[src/rtl/collision_ctrl_pkg.sv]
// -----------------------------------------------------------------------------
// collision_ctrl_pkg
// Shared types for the collision/damage controller:
//   COORD_W         screen coordinate width (12-bit unsigned)
//   coord_t, box_t  one coordinate and one bounding box (left, right, top, bottom)
//   enemy_state_e   enemy ship life cycle (ALIVE / DEAD)
//   player_state_e  player life cycle (PLAY / INVULN / OVER)
//   cnt_width()     width needed for a frame counter loaded with frames-1
// -----------------------------------------------------------------------------
package collision_ctrl_pkg;

  localparam int COORD_W = 12;

  typedef logic [COORD_W-1:0] coord_t;

  typedef struct packed {
    coord_t x1;
    coord_t x2;
    coord_t y1;
    coord_t y2;
  } box_t;

  typedef enum logic {
    ENEMY_ALIVE = 1'b0,
    ENEMY_DEAD  = 1'b1
  } enemy_state_e;

  typedef enum logic [1:0] {
    PLAYER_PLAY   = 2'd0,
    PLAYER_INVULN = 2'd1,
    PLAYER_OVER   = 2'd2
  } player_state_e;

  // Width of a down-counter that is loaded with (frames-1), never below min_w.
  function automatic int cnt_width(input int frames, input int min_w);
    int w;
    w = $clog2(frames);
    if (w < min_w) w = min_w;
    return w;
  endfunction

endpackage

[src/rtl/collision_ctrl_if.sv]
// -----------------------------------------------------------------------------
// collision_ctrl_if
// Bus between the game pipeline and the collision controller.
//   Frame control : i_ani_stb (one clock per frame), i_paused
//   Player        : i_px1/i_px2/i_py1/i_py2, player bullet i_pfiring + i_pb*
//   Enemy         : i_ex1/i_ex2/i_ey1/i_ey2, enemy bullet i_efiring + i_eb*
//   Results       : o_enemy_alive, o_enemy_hit, o_player_hit, o_lives,
//                   o_score, o_player_visible, o_game_over
// Modports: master = game side (drives boxes, reads results),
//           slave  = controller.
// -----------------------------------------------------------------------------
interface collision_ctrl_if #(
  parameter int SCORE_W = 16
);
  import collision_ctrl_pkg::*;

  logic               i_ani_stb;
  logic               i_paused;
  coord_t             i_px1, i_px2, i_py1, i_py2;
  logic               i_pfiring;
  coord_t             i_pbx1, i_pbx2, i_pby1, i_pby2;
  coord_t             i_ex1, i_ex2, i_ey1, i_ey2;
  logic               i_efiring;
  coord_t             i_ebx1, i_ebx2, i_eby1, i_eby2;

  logic               o_enemy_alive;
  logic               o_enemy_hit;
  logic               o_player_hit;
  logic [2:0]         o_lives;
  logic [SCORE_W-1:0] o_score;
  logic               o_player_visible;
  logic               o_game_over;

  modport master (
    output i_ani_stb, i_paused,
    output i_px1, i_px2, i_py1, i_py2, i_pfiring,
    output i_pbx1, i_pbx2, i_pby1, i_pby2,
    output i_ex1, i_ex2, i_ey1, i_ey2, i_efiring,
    output i_ebx1, i_ebx2, i_eby1, i_eby2,
    input  o_enemy_alive, o_enemy_hit, o_player_hit, o_lives,
    input  o_score, o_player_visible, o_game_over
  );

  modport slave (
    input  i_ani_stb, i_paused,
    input  i_px1, i_px2, i_py1, i_py2, i_pfiring,
    input  i_pbx1, i_pbx2, i_pby1, i_pby2,
    input  i_ex1, i_ex2, i_ey1, i_ey2, i_efiring,
    input  i_ebx1, i_ebx2, i_eby1, i_eby2,
    output o_enemy_alive, o_enemy_hit, o_player_hit, o_lives,
    output o_score, o_player_visible, o_game_over
  );

endinterface

[src/rtl/collision_ctrl_box_overlap.sv]
// -----------------------------------------------------------------------------
// box_overlap
// Purely combinational axis-aligned box intersection test.
//   a, b : boxes (x1 left, x2 right, y1 top, y2 bottom), 12-bit unsigned
//   hit  : 1 when the interiors intersect; boxes sharing only an edge do not hit
// -----------------------------------------------------------------------------
module box_overlap
  import collision_ctrl_pkg::*;
(
  input  box_t a,
  input  box_t b,
  output logic hit
);

  // Strict compares: touching edges are not an overlap.
  assign hit = (a.x1 < b.x2) && (b.x1 < a.x2) &&
               (a.y1 < b.y2) && (b.y1 < a.y2);

endmodule

[src/rtl/collision_ctrl.sv]
// -----------------------------------------------------------------------------
// collision_ctrl
// Frame-rate collision and damage controller. On every active frame
// (i_ani_stb && !i_paused) it decides enemy and player hits from the
// bounding boxes, runs the enemy respawn and player life/invulnerability
// state machines, and keeps lives, score and game-over status.
//   i_clk, i_rst : base clock, asynchronous active-high reset
//   bus (slave)  : boxes/firing flags in, status and hit pulses out
// Parameters: LIVES starting lives (1-7), INV_FRAMES invulnerability length,
//             RESPAWN_FRAMES enemy dead time, SCORE_W score width.
// -----------------------------------------------------------------------------
module collision_ctrl
  import collision_ctrl_pkg::*;
#(
  parameter int LIVES          = 3,
  parameter int INV_FRAMES     = 60,
  parameter int RESPAWN_FRAMES = 120,
  parameter int SCORE_W        = 16
) (
  input  logic                  i_clk,
  input  logic                  i_rst,
  collision_ctrl_if.slave       bus
);

  // The blink uses counter bit 3, so the invulnerability counter is at least 4 bits.
  localparam int RESP_W = cnt_width(RESPAWN_FRAMES, 1);
  localparam int INV_W  = cnt_width(INV_FRAMES, 4);

  localparam logic [RESP_W-1:0]  RESP_LOAD  = RESP_W'(RESPAWN_FRAMES - 1);
  localparam logic [INV_W-1:0]   INV_LOAD   = INV_W'(INV_FRAMES - 1);
  localparam logic [2:0]         LIVES_INIT = 3'(LIVES);
  localparam logic [SCORE_W-1:0] SCORE_MAX  = '1;

  // ---------------------------------------------------------------------------
  // Collision terms
  // ---------------------------------------------------------------------------
  box_t player_box, pbullet_box, enemy_box, ebullet_box;
  logic pb_on_enemy, eb_on_player, enemy_on_player;

  assign player_box  = '{x1: bus.i_px1,  x2: bus.i_px2,  y1: bus.i_py1,  y2: bus.i_py2};
  assign pbullet_box = '{x1: bus.i_pbx1, x2: bus.i_pbx2, y1: bus.i_pby1, y2: bus.i_pby2};
  assign enemy_box   = '{x1: bus.i_ex1,  x2: bus.i_ex2,  y1: bus.i_ey1,  y2: bus.i_ey2};
  assign ebullet_box = '{x1: bus.i_ebx1, x2: bus.i_ebx2, y1: bus.i_eby1, y2: bus.i_eby2};

  box_overlap u_pbullet_enemy (.a(pbullet_box), .b(enemy_box),  .hit(pb_on_enemy));
  box_overlap u_ebullet_player(.a(ebullet_box), .b(player_box), .hit(eb_on_player));
  box_overlap u_enemy_player  (.a(enemy_box),   .b(player_box), .hit(enemy_on_player));

  // ---------------------------------------------------------------------------
  // State
  // ---------------------------------------------------------------------------
  enemy_state_e       enemy_state;
  logic [RESP_W-1:0]  respawn_cnt;
  logic               enemy_hit_q;
  logic [SCORE_W-1:0] score_q;

  player_state_e      player_state;
  logic [INV_W-1:0]   inv_cnt;
  logic [2:0]         lives_q;
  logic               player_hit_q;
  logic               visible_q;
  logic               game_over_q;

  logic active, enemy_alive, enemy_hit, player_hit;
  logic [INV_W-1:0] inv_dec;

  assign active      = bus.i_ani_stb & ~bus.i_paused;
  assign enemy_alive = (enemy_state == ENEMY_ALIVE);
  assign inv_dec     = inv_cnt - INV_W'(1);

  // Once the game is over the enemy is frozen as well, so no score after OVER.
  assign enemy_hit  = active && (player_state != PLAYER_OVER) &&
                      bus.i_pfiring && enemy_alive && pb_on_enemy;

  // A bullet already in flight still hurts while the enemy is dead; the
  // enemy body only counts while it is alive.
  assign player_hit = active && (player_state == PLAYER_PLAY) &&
                      ((bus.i_efiring && eb_on_player) ||
                       (enemy_alive && enemy_on_player));

  // ---------------------------------------------------------------------------
  // Enemy FSM: ALIVE -> DEAD on hit, back to ALIVE when the respawn count ends.
  // ---------------------------------------------------------------------------
  always_ff @(posedge i_clk or posedge i_rst) begin
    if (i_rst) begin
      enemy_state <= ENEMY_ALIVE;
      respawn_cnt <= '0;
      enemy_hit_q <= 1'b0;
      score_q     <= '0;
    end else begin
      // NOTE: non-blocking assignments here so every register samples the
      // pre-edge values; enemy_hit_q is rewritten every clock, which is what
      // limits the pulse to a single cycle.
      enemy_hit_q <= enemy_hit;
      if (active && player_state != PLAYER_OVER) begin
        unique case (enemy_state)
          ENEMY_ALIVE: begin
            if (enemy_hit) begin
              enemy_state <= ENEMY_DEAD;
              respawn_cnt <= RESP_LOAD;
              if (score_q != SCORE_MAX) score_q <= score_q + SCORE_W'(1);
            end
          end
          ENEMY_DEAD: begin
            if (respawn_cnt == '0) enemy_state <= ENEMY_ALIVE;
            else                   respawn_cnt <= respawn_cnt - RESP_W'(1);
          end
        endcase
      end
    end
  end

  // ---------------------------------------------------------------------------
  // Player FSM: PLAY / INVULN / OVER with registered lives, blink and game over.
  // ---------------------------------------------------------------------------
  always_ff @(posedge i_clk or posedge i_rst) begin
    if (i_rst) begin
      player_state <= PLAYER_PLAY;
      inv_cnt      <= '0;
      lives_q      <= LIVES_INIT;
      player_hit_q <= 1'b0;
      visible_q    <= 1'b1;
      game_over_q  <= 1'b0;
    end else begin
      player_hit_q <= player_hit;
      if (active) begin
        unique case (player_state)
          PLAYER_PLAY: begin
            if (player_hit) begin
              if (lives_q > 3'd1) begin
                lives_q      <= lives_q - 3'd1;
                player_state <= PLAYER_INVULN;
                inv_cnt      <= INV_LOAD;
                visible_q    <= ~INV_LOAD[3];
              end else begin
                lives_q      <= 3'd0;
                player_state <= PLAYER_OVER;
                visible_q    <= 1'b0;
                game_over_q  <= 1'b1;
              end
            end
          end
          PLAYER_INVULN: begin
            if (inv_cnt == '0) begin
              player_state <= PLAYER_PLAY;
              visible_q    <= 1'b1;
            end else begin
              inv_cnt   <= inv_dec;
              // Sprite follows bit 3 of the count it will show next frame.
              visible_q <= ~inv_dec[3];
            end
          end
          PLAYER_OVER: begin
            // Terminal until reset.
          end
          default: begin
            player_state <= PLAYER_PLAY;
            visible_q    <= 1'b1;
          end
        endcase
      end
    end
  end

  // ---------------------------------------------------------------------------
  // Outputs (all straight from registers)
  // ---------------------------------------------------------------------------
  assign bus.o_enemy_alive    = enemy_alive;
  assign bus.o_enemy_hit      = enemy_hit_q;
  assign bus.o_player_hit     = player_hit_q;
  assign bus.o_lives          = lives_q;
  assign bus.o_score          = score_q;
  assign bus.o_player_visible = visible_q;
  assign bus.o_game_over      = game_over_q;

endmodule

[src/flat_wrapper.sv]
// flat-port wrapper written by rule: the top's interface ports become plain ports
module collision_ctrl_flat import collision_ctrl_pkg::*;
#(
  parameter int LIVES          = 3,
  parameter int INV_FRAMES     = 60,
  parameter int RESPAWN_FRAMES = 120,
  parameter int SCORE_W        = 16
)
  (i_clk, i_rst, bus_i_ani_stb, bus_i_paused, bus_i_px1, bus_i_px2, bus_i_py1, bus_i_py2, bus_i_pfiring, bus_i_pbx1, bus_i_pbx2, bus_i_pby1, bus_i_pby2, bus_i_ex1, bus_i_ex2, bus_i_ey1, bus_i_ey2, bus_i_efiring, bus_i_ebx1, bus_i_ebx2, bus_i_eby1, bus_i_eby2, bus_o_enemy_alive, bus_o_enemy_hit, bus_o_player_hit, bus_o_lives, bus_o_score, bus_o_player_visible, bus_o_game_over);
  collision_ctrl_if #(.SCORE_W(SCORE_W)) bus_i ();
  input  logic i_clk;
  input  logic i_rst;
  input wire logic [$bits(bus_i.i_ani_stb)-1:0] bus_i_ani_stb;
  input wire logic [$bits(bus_i.i_paused)-1:0] bus_i_paused;
  input wire logic [$bits(bus_i.i_px1)-1:0] bus_i_px1;
  input wire logic [$bits(bus_i.i_px2)-1:0] bus_i_px2;
  input wire logic [$bits(bus_i.i_py1)-1:0] bus_i_py1;
  input wire logic [$bits(bus_i.i_py2)-1:0] bus_i_py2;
  input wire logic [$bits(bus_i.i_pfiring)-1:0] bus_i_pfiring;
  input wire logic [$bits(bus_i.i_pbx1)-1:0] bus_i_pbx1;
  input wire logic [$bits(bus_i.i_pbx2)-1:0] bus_i_pbx2;
  input wire logic [$bits(bus_i.i_pby1)-1:0] bus_i_pby1;
  input wire logic [$bits(bus_i.i_pby2)-1:0] bus_i_pby2;
  input wire logic [$bits(bus_i.i_ex1)-1:0] bus_i_ex1;
  input wire logic [$bits(bus_i.i_ex2)-1:0] bus_i_ex2;
  input wire logic [$bits(bus_i.i_ey1)-1:0] bus_i_ey1;
  input wire logic [$bits(bus_i.i_ey2)-1:0] bus_i_ey2;
  input wire logic [$bits(bus_i.i_efiring)-1:0] bus_i_efiring;
  input wire logic [$bits(bus_i.i_ebx1)-1:0] bus_i_ebx1;
  input wire logic [$bits(bus_i.i_ebx2)-1:0] bus_i_ebx2;
  input wire logic [$bits(bus_i.i_eby1)-1:0] bus_i_eby1;
  input wire logic [$bits(bus_i.i_eby2)-1:0] bus_i_eby2;
  output wire logic [$bits(bus_i.o_enemy_alive)-1:0] bus_o_enemy_alive;
  output wire logic [$bits(bus_i.o_enemy_hit)-1:0] bus_o_enemy_hit;
  output wire logic [$bits(bus_i.o_player_hit)-1:0] bus_o_player_hit;
  output wire logic [$bits(bus_i.o_lives)-1:0] bus_o_lives;
  output wire logic [$bits(bus_i.o_score)-1:0] bus_o_score;
  output wire logic [$bits(bus_i.o_player_visible)-1:0] bus_o_player_visible;
  output wire logic [$bits(bus_i.o_game_over)-1:0] bus_o_game_over;
  assign bus_i.i_ani_stb = bus_i_ani_stb;
  assign bus_i.i_paused = bus_i_paused;
  assign bus_i.i_px1 = bus_i_px1;
  assign bus_i.i_px2 = bus_i_px2;
  assign bus_i.i_py1 = bus_i_py1;
  assign bus_i.i_py2 = bus_i_py2;
  assign bus_i.i_pfiring = bus_i_pfiring;
  assign bus_i.i_pbx1 = bus_i_pbx1;
  assign bus_i.i_pbx2 = bus_i_pbx2;
  assign bus_i.i_pby1 = bus_i_pby1;
  assign bus_i.i_pby2 = bus_i_pby2;
  assign bus_i.i_ex1 = bus_i_ex1;
  assign bus_i.i_ex2 = bus_i_ex2;
  assign bus_i.i_ey1 = bus_i_ey1;
  assign bus_i.i_ey2 = bus_i_ey2;
  assign bus_i.i_efiring = bus_i_efiring;
  assign bus_i.i_ebx1 = bus_i_ebx1;
  assign bus_i.i_ebx2 = bus_i_ebx2;
  assign bus_i.i_eby1 = bus_i_eby1;
  assign bus_i.i_eby2 = bus_i_eby2;
  assign bus_o_enemy_alive = bus_i.o_enemy_alive;
  assign bus_o_enemy_hit = bus_i.o_enemy_hit;
  assign bus_o_player_hit = bus_i.o_player_hit;
  assign bus_o_lives = bus_i.o_lives;
  assign bus_o_score = bus_i.o_score;
  assign bus_o_player_visible = bus_i.o_player_visible;
  assign bus_o_game_over = bus_i.o_game_over;
  collision_ctrl #(.LIVES(LIVES), .INV_FRAMES(INV_FRAMES), .RESPAWN_FRAMES(RESPAWN_FRAMES), .SCORE_W(SCORE_W)) u_core (.i_clk(i_clk), .i_rst(i_rst), .bus(bus_i));
endmodule
[config.mk]
export PLATFORM = asap7
export DESIGN_NAME = collision_ctrl_flat
export DESIGN_NICKNAME = d
export VERILOG_FILES = /design/src/rtl/collision_ctrl_pkg.sv /design/src/rtl/collision_ctrl_if.sv /design/src/rtl/collision_ctrl_box_overlap.sv /design/src/rtl/collision_ctrl.sv /design/src/flat_wrapper.sv
export SDC_FILE = /design/constraint.sdc
export NUM_CORES = 1
export LEC_CHECK = 0
export BUFFER_PORTS_ARGS = -buffer_cell BUFx2_ASAP7_75t_R
export CORE_MARGIN = 1
export CORE_UTILIZATION = 35
export CORNER = BC
export CTS_CLUSTER_DIAMETER = 15
export DETAILED_ROUTE_END_ITERATION = 16
export HOLD_SLACK_MARGIN = 12.0
export SYNTH_ARGS = -nofsm -noshare
export SYNTH_HDL_FRONTEND = slang
export SYNTH_SLANG_ARGS = --single-unit
export TNS_END_PERCENT = 50
[constraint.sdc]
# times in ps, capacitances in fF
create_clock -name i_clk -period 370 [get_ports i_clk]
set_clock_uncertainty 15 [all_clocks]
set_input_delay 0 -clock i_clk [delete_from_list [all_inputs] [get_ports i_clk]]
set_output_delay 0 -clock i_clk [all_outputs]
set_load 0.5 [all_outputs]
* Word level (Yosys, flattened, before mapping) *
Index checks and enable logic that the tools add are counted.

word-level totals
  register bits = 39
  input bits = 198
  output and inout bits = 24
  word-level logic and storage cells = 90

cells by class
  $add $sub $neg = 4
  order comparisons = 13
  eq/ne operators = 10
  muxes and demuxes = 18
  bitwise gates (word level) = 6
  reduce and logical (&&, ||, !) cells = 29

operators by type and width
  kind                     count
  $lt A12 B12 Y1           12
  $mux W6                  3
  $logic_and A1 B1 Y1      17
  $add A16 B1 Y16 const B  1
  $ne A16 B16 Y1 const B   1
  $mux W7                  2
  $pmux W7 S2              1
  $pmux W6 S2              1
  $reduce_and A4 Y1        3
  $ne A2 B2 Y1 const B     5
  $reduce_and A3 Y1        3
  $logic_not A7 Y1         1
  $sub A7 B1 Y7 const B    1
  $logic_not A6 Y1         1
  $mux W2                  3
  $pmux W2 S3              1
  $sub A6 B1 Y6 const B    1
  $not A1 Y1               5
  $reduce_and A5 Y1        1
  $mux W1                  4
  $ne A2 B1 Y1 const B     2
  $gt A3 B1 Y1 const B     1
  $mux W3                  1
  $pmux W1 S3              1
  other kinds (8)          8

* Logic depth before layout (Yosys ltp) *
Gate-level depths: netlist of run 1.

  depth in word-level cells = 9
  depth in mapped cells = 10
  mapped depth without buffers = 9

* Cells and area by module *
A second synthesis of run 1 with hierarchy kept.

second synthesis, totals
  cells, all modules = 673
  area, all modules = 76.078 µm²

by module, submodules not included
  module          times used  cells an instance  area an instance (µm²)
  box_overlap     3           156                15.236
  collision_ctrl  1           205                30.370

* Worst setup path after synthesis of run 1 *
OpenSTA, ideal clock, no wires.

  path type = reg2reg
  start = reg u_core.player_state[1]
  end = reg u_core.score_q[11] (netlist: u_core.bus.o_score[11])
  setup time = 15.2 ps
  arrival time = 256.7 ps
  setup slack = 83.2 ps
  stages on the path, launching flop included = 10
  path buffers = 0
  clock period less this slack = 286.8 ps
  cells stage by stage = DFFASRHQNx1 > INVx1 > AO211x2 > OR5x1 > OR3x1 > AO221x1 > OR4x2 > OR2x6 > OR4x1 > XNOR2x1

between the ends
  longest elaborated chain between the ends = 6

ends and longest elaborated chain
  what                                  RTL line                                    source
  start, declared                       collision_ctrl.sv:57                        player_state_e player_state;
  start signal, assigned                collision_ctrl.sv:118                       player_state <= PLAYER_PLAY;
  start signal, assigned                collision_ctrl.sv:132                       player_state <= PLAYER_INVULN;
  start signal, assigned                collision_ctrl.sv:137                       player_state <= PLAYER_OVER;
  $ne A2 B2 Y1 *                        collision_ctrl.sv:72, collision_ctrl.sv:95
  $logic_and A1 B1 Y1 *                 collision_ctrl.sv:72, collision_ctrl.sv:95
  $logic_and A1 B1 Y1                   collision_ctrl.sv:72                        assign enemy_hit = active && (player_state != PLAYER_OVER) &&
  $logic_and A1 B1 Y1 (2 in a row)      collision_ctrl.sv:73                        bus.i_pfiring && enemy_alive && pb_on_enemy;
  $reduce_and A4 Y1 (no source line) *  n/a
  end signal, assigned                  collision_ctrl.sv:101                       if (score_q != SCORE_MAX) score_q <= score_q + SCORE_W'(1);
  end, declared                         collision_ctrl.sv:55                        logic [SCORE_W-1:0] score_q;

Mark *: on every way between the ends. The rest lies on a longest branch, timed or not.
A chain may end at the register's enable or synchronous reset.

* Worst setup path after layout of run 1 *
Same ends and word-level chain as after synthesis.

==> results_dict.tcl, run 1 <==
set metrics [dict create \
    setup.worst_path.start "u_core.player_state[1]" \
    power_density_nw_per_um2 6390 \
    start_util_pct 35.72 \
    grt_usage_pct 8.944 \
    synthMostInstantiatedCell "INVx1" \
    yosys.area_share.simple_pct 19.09 \
    crit_arrival_ps 327 \
    clockBufferDepth 2 \
    cts.sinks 39 \
    synth_seq_cells 39 \
    syn_area_per_cell_um2 0.1173 \
    path_max_fanout 9 \
    port_buffers 221 \
    drive_above_1_share_pct 48.40 \
    finalCritPeriodShare_pct 84.76 \
    wirelength_mm 2.093 \
    cp_data_required_time_ps 384 \
    fin_area_um2 99.77 \
    period_minus_slack_ps 313.6 \
    syn_area_um2 77.06 \
    worst_pin_slew_ps 78.32 \
    cts_resized 0 \
    dieWidth_um 16.84 \
    synthFlopType "DFFASRHQNx1" \
    crit_type "reg2reg" \
    root_buffer "BUFx4" \
    grt_pass1_wl_mm 3.293 \
    vias_per_cell 6.833 \
    gp_congestion 0.5849 \
    overflow 0 \
    async_flop_share_pct 100.0 \
    rows 54 \
    boundaryPins 222 \
    dieArea_um2 283.5 \
    placed_cell_area_um2 97.86 \
    final_util_pct 46.25 \
    clk_pin_slew_ps 17 \
    fillers 1228 \
    cts_max_level 2 \
    setup_violations 0 \
    fin_setup_tns_ps 0 \
    synth_top_area_cell "DFFASRHQNx1" \
    cp-start-kind "register" \
    wire_per_inst_um 2.005 \
    drt_pre_antenna_iters 4 \
    area.growth.synth_to_final_pct 29.48 \
    rsz0062_at_grt "no" \
    synth_cell_types 42 \
    drc 0 \
    numCtsBuffers 5 \
    synth_comb_area_leader "compound AO/OA/AOI/OAI gates" \
    dieHeight_um 16.84 \
    vias 7134 \
    antenna_cells 0 \
    grt_pass1_vias 6928 \
    yosys.area_share.xor_xnor_pct 13.06 \
    synth_compound_area_share_pct 36.25 \
    leakage_nw 57.33 \
    outcome "complete, no violations" \
    core_um2 215.7 \
    min-delay-start "bus_i_pby1[7]" \
    relSlewSlack_pct 75.52 \
    synth_top_area_share_pct 19.19 \
    finalNetCount 1133 \
    synth_area_leaders "DFFASRHQNx1 (19%), XNOR2x2 (10%), INVx1 (9.1%), OA211x2 (5.3%), AO22x1 (4.3%)" \
    multiInputGateArea_um2 54.94 \
    finalMaxSlewViolations 0 \
    cts_tree "done" \
    crit_path_end_kind "register" \
    first_iter_violations 145 \
    seq_area_um2 14.78 \
    grt_max_degree 25 \
    max_freq_ghz 3.189 \
    detailed_place_hpwl_mm 1.875 \
    yosysWarnings 1 \
    synth-adder-area-share_pct 2.895 \
    hold_viol_final 0 \
    peakVddDrop_uv 2629 \
    min_path_type "in2reg" \
    cap_violations 0 \
    insertion_delay_ps 42 \
    ys_seq_area_share_pct 19.19 \
    r2r-start "u_core.player_state[1]" \
    final_antenna_net_count 0 \
    netlist_top_cells_count "INVx1 (160), XNOR2x2 (49), DFFASRHQNx1 (39)" \
    syn_inst 657 \
]
## layer usage
metal	routed length [um]	vias to the layer above	global-route usage (%)
M1	-	2835	-
M2	729	3741	18.09
M3	902	406	16.47
M4	273	150	5.001
M5	188	2	4.648
M6	0	0	0
M7	0	-	0
## placed cells by master, fill, tap and decap left out, types with 12 or more instances in the layout
cell type | netlist | final
AND3x1 | 23 | 23
MAJx2 | 17 | 17
NAND2x1 | 20 | 20
AO21x1 | 37 | 37
INVx1 | 160 | 160
OA211x2 | 35 | 35
TIEHIx1 | 1 | 39
AO221x1 | 12 | 12
OA21x2 | 25 | 25
BUFx2 | 4 | 237
NOR2x1 | 12 | 12
OR2x2 | 14 | 14
DFFASRHQNx1 | 39 | 39
AOI21x1 | 12 | 12
AO22x1 | 25 | 25
XNOR2x2 | 49 | 49
OR3x1 | 24 | 24
OAI21x1 | 12 | 12
AND2x2 | 27 | 27
OR4x1 | 12 | 12
## metrics by stage
stage,total power (W),setup slack [ps],hold slack (ps),cells
global route,0.0006627,45.38,14.15,1044
CTS,0.0006390,57.11,12.14,1044
finish,0.0006375,56.38,12.05,1044
floorplan,0.0004222,83.16,10.00,695
global placement,0.0005243,55.92,25.68,1022
detailed placement,0.0005248,53.03,25.22,1022
## flip-flops by register name, indices dropped and copies added (netlist names)
name,cells
u_core.respawn_cnt,7
u_core.bus.o_enemy_hit,1
u_core.bus.o_lives,3
u_core.enemy_state,1
u_core.bus.o_player_visible,1
u_core.inv_cnt,6
u_core.bus.o_score,16
u_core.bus.o_player_hit,1
u_core.player_state,2
u_core.bus.o_game_over,1
## final timing paths
check,depth (start not counted),slack [ps],endpoint
max,9,56,u_core.bus.o_score[11]
min reg2reg,1,28,u_core.bus.o_score[15]
min in group asynchronous,8,21,u_core.bus.o_lives[0]
min,6,12,u_core.bus.o_score[0]
max reg2reg,9,56,u_core.bus.o_score[11]
max in group asynchronous,9,260,u_core.bus.o_score[7]
## logic make-up after synthesis
family / Yosys count
AO/OA/AOI/OAI: 217
XOR/XNOR: 62
buffers and inverters: 164
other: 1
flip-flops: 39
adder cells (fa/ha/maj): 17
AND/OR/NAND/NOR: 157
## area by class of cell
type	instances	area share, %
multi-input cells	453	55.06
clock buffers	8	0.8914
repair buffers	237	17.35
well taps	108	3.157
flip-flops and latches	39	14.82
tie cells	39	1.710
inverters	160	7.014
## critical path, cell delays in order, from the launching register on
cell	delay [ps]
DFFASRHQNx1	49
INVx1	18
AO211x2	29
OR5x1	35
OR3x1	21
AO221x1	27
OR4x2	38
OR2x6	24
OR4x1	30
XNOR2x1	10
## power breakdown
group	leakage, nW	switching (W)	internal, W
registers	4.35	0.0000230	0.000144
logic	52.3	0.000161	0.000201
clock network	0.696	0.0000514	0.0000574
total	57.3	0.000236	0.000402
## timing repair
action | in CTS | in global routing
setup buffers | 0 | 0
hold endpoints to repair | 46 | 0
hold buffers | 14 | 0
Power figures use the tool's default switching activity.
==> run 2, diff against run 1 <==
Settings changed: ABC_AREA set to 1.
Clock period 370 ps to 285 ps, I/O delays scaled along.
==> run 2 against run 1 <==
  * Critical path depth increased by 2
  * Via count increased by 24%
  * Cell count increased by 45%
  * Area after synthesis increased by 48%
  * Setup slack got worse by 45 ps
  * Largest power group unchanged
  * Fmax increased by 15%
  * Clock power increased by 31%
  * Core utilization decreased by 3.3 points
  * Synthesized cell count increased by 68%
  * Register-to-register slack got worse by 45 ps
  * Combinational power increased by 130%
==> results_dict.tcl, run 2 <==
set metrics [dict create \
    leakage_nw 84.25 \
    stdcell_count 1518 \
    boundaryPins 222 \
    outcome "complete, no violations" \
    syn_area_per_cell_um2 0.1034 \
    synth_area_leaders "NAND2x1 (18%), NOR2x1 (13%), DFFASRHQNx1 (13%), XOR2x2 (8.8%), INVx1 (8.5%)" \
    detailed_place_hpwl_mm 2.346 \
    cp-start-kind "register" \
    area.growth.synth_to_final_pct 20.66 \
    yosysWarnings 1 \
    min_path_type "in2reg" \
    final_common_cell "BUFx2" \
    crit_type "reg2reg" \
    fin_area_um2 137.8 \
    dieArea_um2 402.4 \
    grt_pass1_wl_mm 4.090 \
    power_density_nw_per_um2 9156 \
    synthMostInstantiatedCell "NAND2x1" \
    grt_pass1_vias 8910 \
    synth_top_area_share_pct 18.47 \
    finalMaxSlewViolations 0 \
    peakVddDrop_uv 3162 \
    max_freq_ghz 3.656 \
    placed_cell_area_um2 135.0 \
    core_um2 320.4 \
    gp_congestion 0.5628 \
    final_cell_mix "BUFx2 (246), NAND2x1 (241), INVx1 (222)" \
    grt_usage_pct 7.744 \
    crit_arrival_ps 288 \
    fin_setup_tns_ps 0 \
    dp_slack_ps 13.59 \
    rsz0062_at_grt "no" \
    wire_per_inst_um 1.661 \
    period_minus_slack_ps 273.5 \
    setup_ws_ps 11.45 \
    finalCritPeriodShare_pct 95.98 \
    insertion_delay_ps 42 \
    synth_top_area_cell "NAND2x1" \
    relSlewSlack_pct 80.13 \
    grt_max_degree 23 \
    hold_viol_final 0 \
    vias_per_cell 5.837 \
    cts.sinks 39 \
    synth_seq_cells 39 \
    syn_inst 1104 \
    async_flop_share_pct 100.0 \
    vias 8860 \
    ys_seq_area_share_pct 12.95 \
    worst_hold_slack_ps 12.07 \
    synth_cell_types 36 \
    antenna_cells 0 \
    drt_pre_antenna_iters 4 \
    crit_path_end_kind "register" \
    r2r_setup_slack_ps 11 \
    netlist_top_cells_count "NAND2x1 (241), INVx1 (222), NOR2x1 (172)" \
    finalNetCount 1583 \
    largest_reg_flops 16 \
    overflow 0 \
    synthFlopType "DFFASRHQNx1" \
    worst_pin_slew_ps 63.58 \
    rows 66 \
    setup_violations 0 \
    cts_max_level 2 \
    dieWidth_um 20.06 \
    drc 0 \
    start_util_pct 35.63 \
    dieHeight_um 20.06 \
    cp_data_required_time_ps 300 \
    clockBufferDepth 2 \
    numCtsBuffers 5 \
    final_antenna_net_count 0 \
    cts_tree "done" \
    drive_above_1_share_pct 31.75 \
    port_buffers 221 \
    path_max_fanout 4 \
    clk_pin_slew_ps 18 \
    cap_violations 0 \
    syn_area_um2 114.2 \
    wirelength_mm 2.522 \
    first_iter_violations 81 \
    place_inst 1485 \
    root_buffer "BUFx4" \
]
run 2: cell count changes after synthesis, sizes merged, moves of 26 or more:
cell,delta
OAI21,+63
XNOR2,-26
INV,+72
OA211,-35
AOI21,+47
XOR2,+59
NOR2,+164
NAND2,+226
run 2: layout make-up:
| cell class | count | area, um^2 |
|---|---|---|
| sequential | 39 | 14.78 |
| tap | 132 | 3.849 |
| fill | 1824 | 182.7 |
| inverter | 232 | 10.38 |
| multi-input combinational | 818 | 87.84 |
| timing repair buffer | 250 | 18.31 |
| tie | 39 | 1.706 |
| clock buffer | 8 | 0.8894 |
run 2: path summary, 6_finish.rpt:
| check | start | end | depth (start not counted) |
|---|---|---|---|
| hold / removal | bus_i_eby2[3] | u_core.bus.o_player_hit | 7 |
| min in group asynchronous | i_rst | u_core.respawn_cnt[6] | 7 |
| hold reg to reg | u_core.inv_cnt[4] | u_core.inv_cnt[4] | 1 |
| max in group asynchronous | i_rst | u_core.bus.o_lives[0] | 7 |
| setup / recovery | u_core.inv_cnt[0] | u_core.inv_cnt[2] | 11 |
| setup reg to reg | u_core.inv_cnt[0] | u_core.inv_cnt[2] | 11 |
run 2: report_power, final:
part / total (W) / internal, W / switching [W] / leakage [nW]
Combinational: 0.000826 / 0.000376 / 0.000450 / 79.3
Clock: 0.000143 / 0.0000746 / 0.0000680 / 0.696
Sequential: 0.000293 / 0.000239 / 0.0000542 / 4.30
run 2: what timing repair did:
action,4_1_cts,5_1_grt
hold buffers,23,0
gates resized for setup,0,0
setup buffers,0,2
endpoints found under the hold margin,39,0
setup endpoints to repair,0,3
run 2: logic make-up (layout without fill, tap and decap cells):
logic type / Yosys count / after routing / share of synthesized area [%]
buffers and inverters: 246 / 490 / 10.08
AOI/OAI and AO/OA: 189 / 189 / 19.37
adders and majority gates: 15 / 15 / 1.724
DFF: 39 / 39 / 12.95
other: 1 / 39 / 0.03831
xor gates and xnor gates: 95 / 95 / 13.36
and+or+nand+nor: 519 / 519 / 42.48
run 2: worst max-delay path: stages, from the launching register on:
cell and delay, ps:
DFFASRHQNx1 55, NAND2x1 21, NOR2x1 13, NAND2x1 19, NOR2x1 17, AND2x2 20
NOR2x1 14, INVx1 16, OR5x1 31, BUFx2 15, OAI22x1 9, BUFx2 15
run 2: stage by stage:
stage / power (W) / utilization (%)
6_report: 0.001261 / 42.99
5_1_grt: 0.001320 / 42.99
4_1_cts: 0.001266 / 42.94
3_5_place_dp: 0.001112 / 42.14
3_3_place_gp: 0.001106 / 42.14
2_1_floorplan: 0.0009413 / -
run 2: layer usage:
metal	wire, um	part of all wire [%]	track usage (%)	vias to the layer above
M5	217	8.6	3.773	0
M7	0	0	0	-
M3	1169	46	15.33	345
M4	187	7.4	2.732	145
M6	0	0	0	0
M2	948	38	16.04	4488
M1	-	-	-	3882
==> run 3, diff against run 2 <==
Settings changed: CORE_UTILIZATION 35 to 30, CTS_CLUSTER_SIZE set to 12.
==> run 3 against run 2 <==
  * Hold slack improved by 2.0 ps
  * Die area is 15% higher
  * Sequential power is essentially flat
  * Largest cell class unchanged
  * Largest power group unchanged
==> results_dict.tcl, run 3 (synthesis gave the netlist of run 2 again) <==
set metrics [dict create \
    cts_resized 0 \
    leakage_nw 84.14 \
    start_util_pct 30.64 \
    rsz0062_at_grt "no" \
    place_inst 1495 \
    multiInputGateArea_um2 88.00 \
    crit_path_end_kind "register" \
    insertion_delay_ps 42 \
    stdcell_count 1528 \
    root_buffer "BUFx4" \
    cpMostUsedCell "NOR2x1" \
    crit_type "reg2reg" \
    crit_slowest_cell "DFFASRHQNx1" \
    dieWidth_um 21.51 \
    boundaryPins 222 \
    cts_max_level 2 \
    grt_pass1_vias 9077 \
    largest_reg_flops 16 \
    min_path_type "in2reg" \
    final_common_cell "BUFx2" \
    rows 71 \
    setup_violations 0 \
    clk_pin_slew_ps 16 \
    period_minus_slack_ps 271.8 \
    cap_violations 0 \
    finalMaxSlewViolations 0 \
    crit_arrival_ps 285 \
    cts_tree "done" \
    min-delay-start "bus_i_eby2[3]" \
    core_um2 372.7 \
    relSlewSlack_pct 79.79 \
    finalCritPeriodShare_pct 95.38 \
    drive_above_1_share_pct 31.67 \
    path_max_fanout 4 \
    drt_pre_antenna_iters 4 \
    grt_usage_pct 7.153 \
    power_density_nw_per_um2 8897 \
    max_freq_ghz 3.679 \
    detailed_place_hpwl_mm 2.470 \
    outcome "complete, no violations" \
    hold_viol_final 0 \
    worst_pin_slew_ps 64.68 \
    drc 0 \
    gp_congestion 0.5501 \
    path_cells "NAND2x1 > NOR2x1 > NAND2x1 > NOR2x1 > AND2x2 > NOR2x1 > INVx1 > OR5x1 > BUFx2 > OAI22x1 > BUFx2" \
    worst_r2r_endpoint "u_core.inv_cnt[2]" \
    clockBufferDepth 2 \
    fillers 2026 \
    overflow 0 \
    final_cell_mix "BUFx2 (245), NAND2x1 (241), INVx1 (222)" \
    area.growth.synth_to_final_pct 20.87 \
    r2r-start "u_core.inv_cnt[0]" \
    setup.worst_path.start "u_core.inv_cnt[0]" \
    grt_pass1_wl_mm 4.273 \
    cp_slowest_stage_delay_ps 54 \
    crit_path_end "u_core.inv_cnt[2]" \
    dieHeight_um 21.51 \
    port_buffers 221 \
    numCtsBuffers 5 \
    fin_setup_tns_ps 0 \
    wirelength_mm 2.684 \
    peakVddDrop_uv 3403 \
    finalNetCount 1585 \
    whs_path_depth 7 \
    final_antenna_net_count 0 \
    wire_per_inst_um 1.757 \
    first_iter_violations 97 \
    grt_max_degree 20 \
    vias_per_cell 5.939 \
    cp_data_required_time_ps 298 \
    antenna_cells 0 \
    dieArea_um2 462.6 \
    cp-start-kind "register" \
    vias 9075 \
    r2r_setup_slack_ps 13 \
    reg2regPathDepth 11 \
    cts.sinks 39 \
    seq_area_um2 14.78 \
]
==> run 3: per-layer routing <==
metal	wire length (um)	share of wire, %	vias to the layer above	track usage [%]
M7	0	0	-	0
M6	0	0	0	0
M5	220	8.2	0	3.342
M4	233	8.7	140	2.636
M3	1226	46	356	14.12
M2	1003	37	4694	14.92
M1	-	-	3885	-
==> run 3: worst max-delay path, delay by kind of cell (launching register included) <==
family | cells | cell delay (ps)
compound gates | 1 | 9
buf+inv | 3 | 45
simple gates | 7 | 134
flops | 1 | 54
==> run 3: metrics by stage <==
stage                     total power [W]  util, %  cell area, um^2  worst slack (ps)  hold slack, ps
final                            0.001228    37.03            138.0             13.17           14.08
after global routing             0.001289    37.03            138.0            0.3891           19.37
after CTS                        0.001236    36.92            137.6             6.946           12.30
after detailed placement         0.001113    36.31            135.3             8.869           12.21
after global placement           0.001106    36.31            135.3             11.78           12.47
after floorplan                 0.0009413        -            115.8             15.57          -4.249
==> run 3: what timing repair did <==
item | in CTS | in global routing
hold endpoints to repair | 42 | 0
setup buffers | 0 | 3
endpoints found under the setup margin | 0 | 13
hold buffers | 23 | 0
==> run 3: worst min-delay path by stage <==
stage                                    to  slack [ps]
global route         u_core.bus.o_enemy_hit          19
finish              u_core.bus.o_player_hit          14
detailed placement        u_core.inv_cnt[2]          12
CTS                   u_core.bus.o_score[0]          12
global placement          u_core.inv_cnt[2]          12
floorplan                 u_core.inv_cnt[2]          -4
==> run 3: area by class of cell <==
| cell class | count | area share (%) |
|---|---|---|
| tie | 39 | 1.236 |
| tap | 142 | 3.001 |
| clock buffer | 6 | 0.4226 |
| sequential | 39 | 10.71 |
| inverter | 232 | 7.522 |
| multi-input combinational | 819 | 63.77 |
| timing repair buffer | 251 | 13.33 |
==> run 3: report_power, final <==
part / switching, W / leakage, nW / internal [W]
Clock: 0.0000637 / 0.424 / 0.0000467
Combinational: 0.000450 / 79.4 / 0.000373
Sequential: 0.0000550 / 4.30 / 0.000239
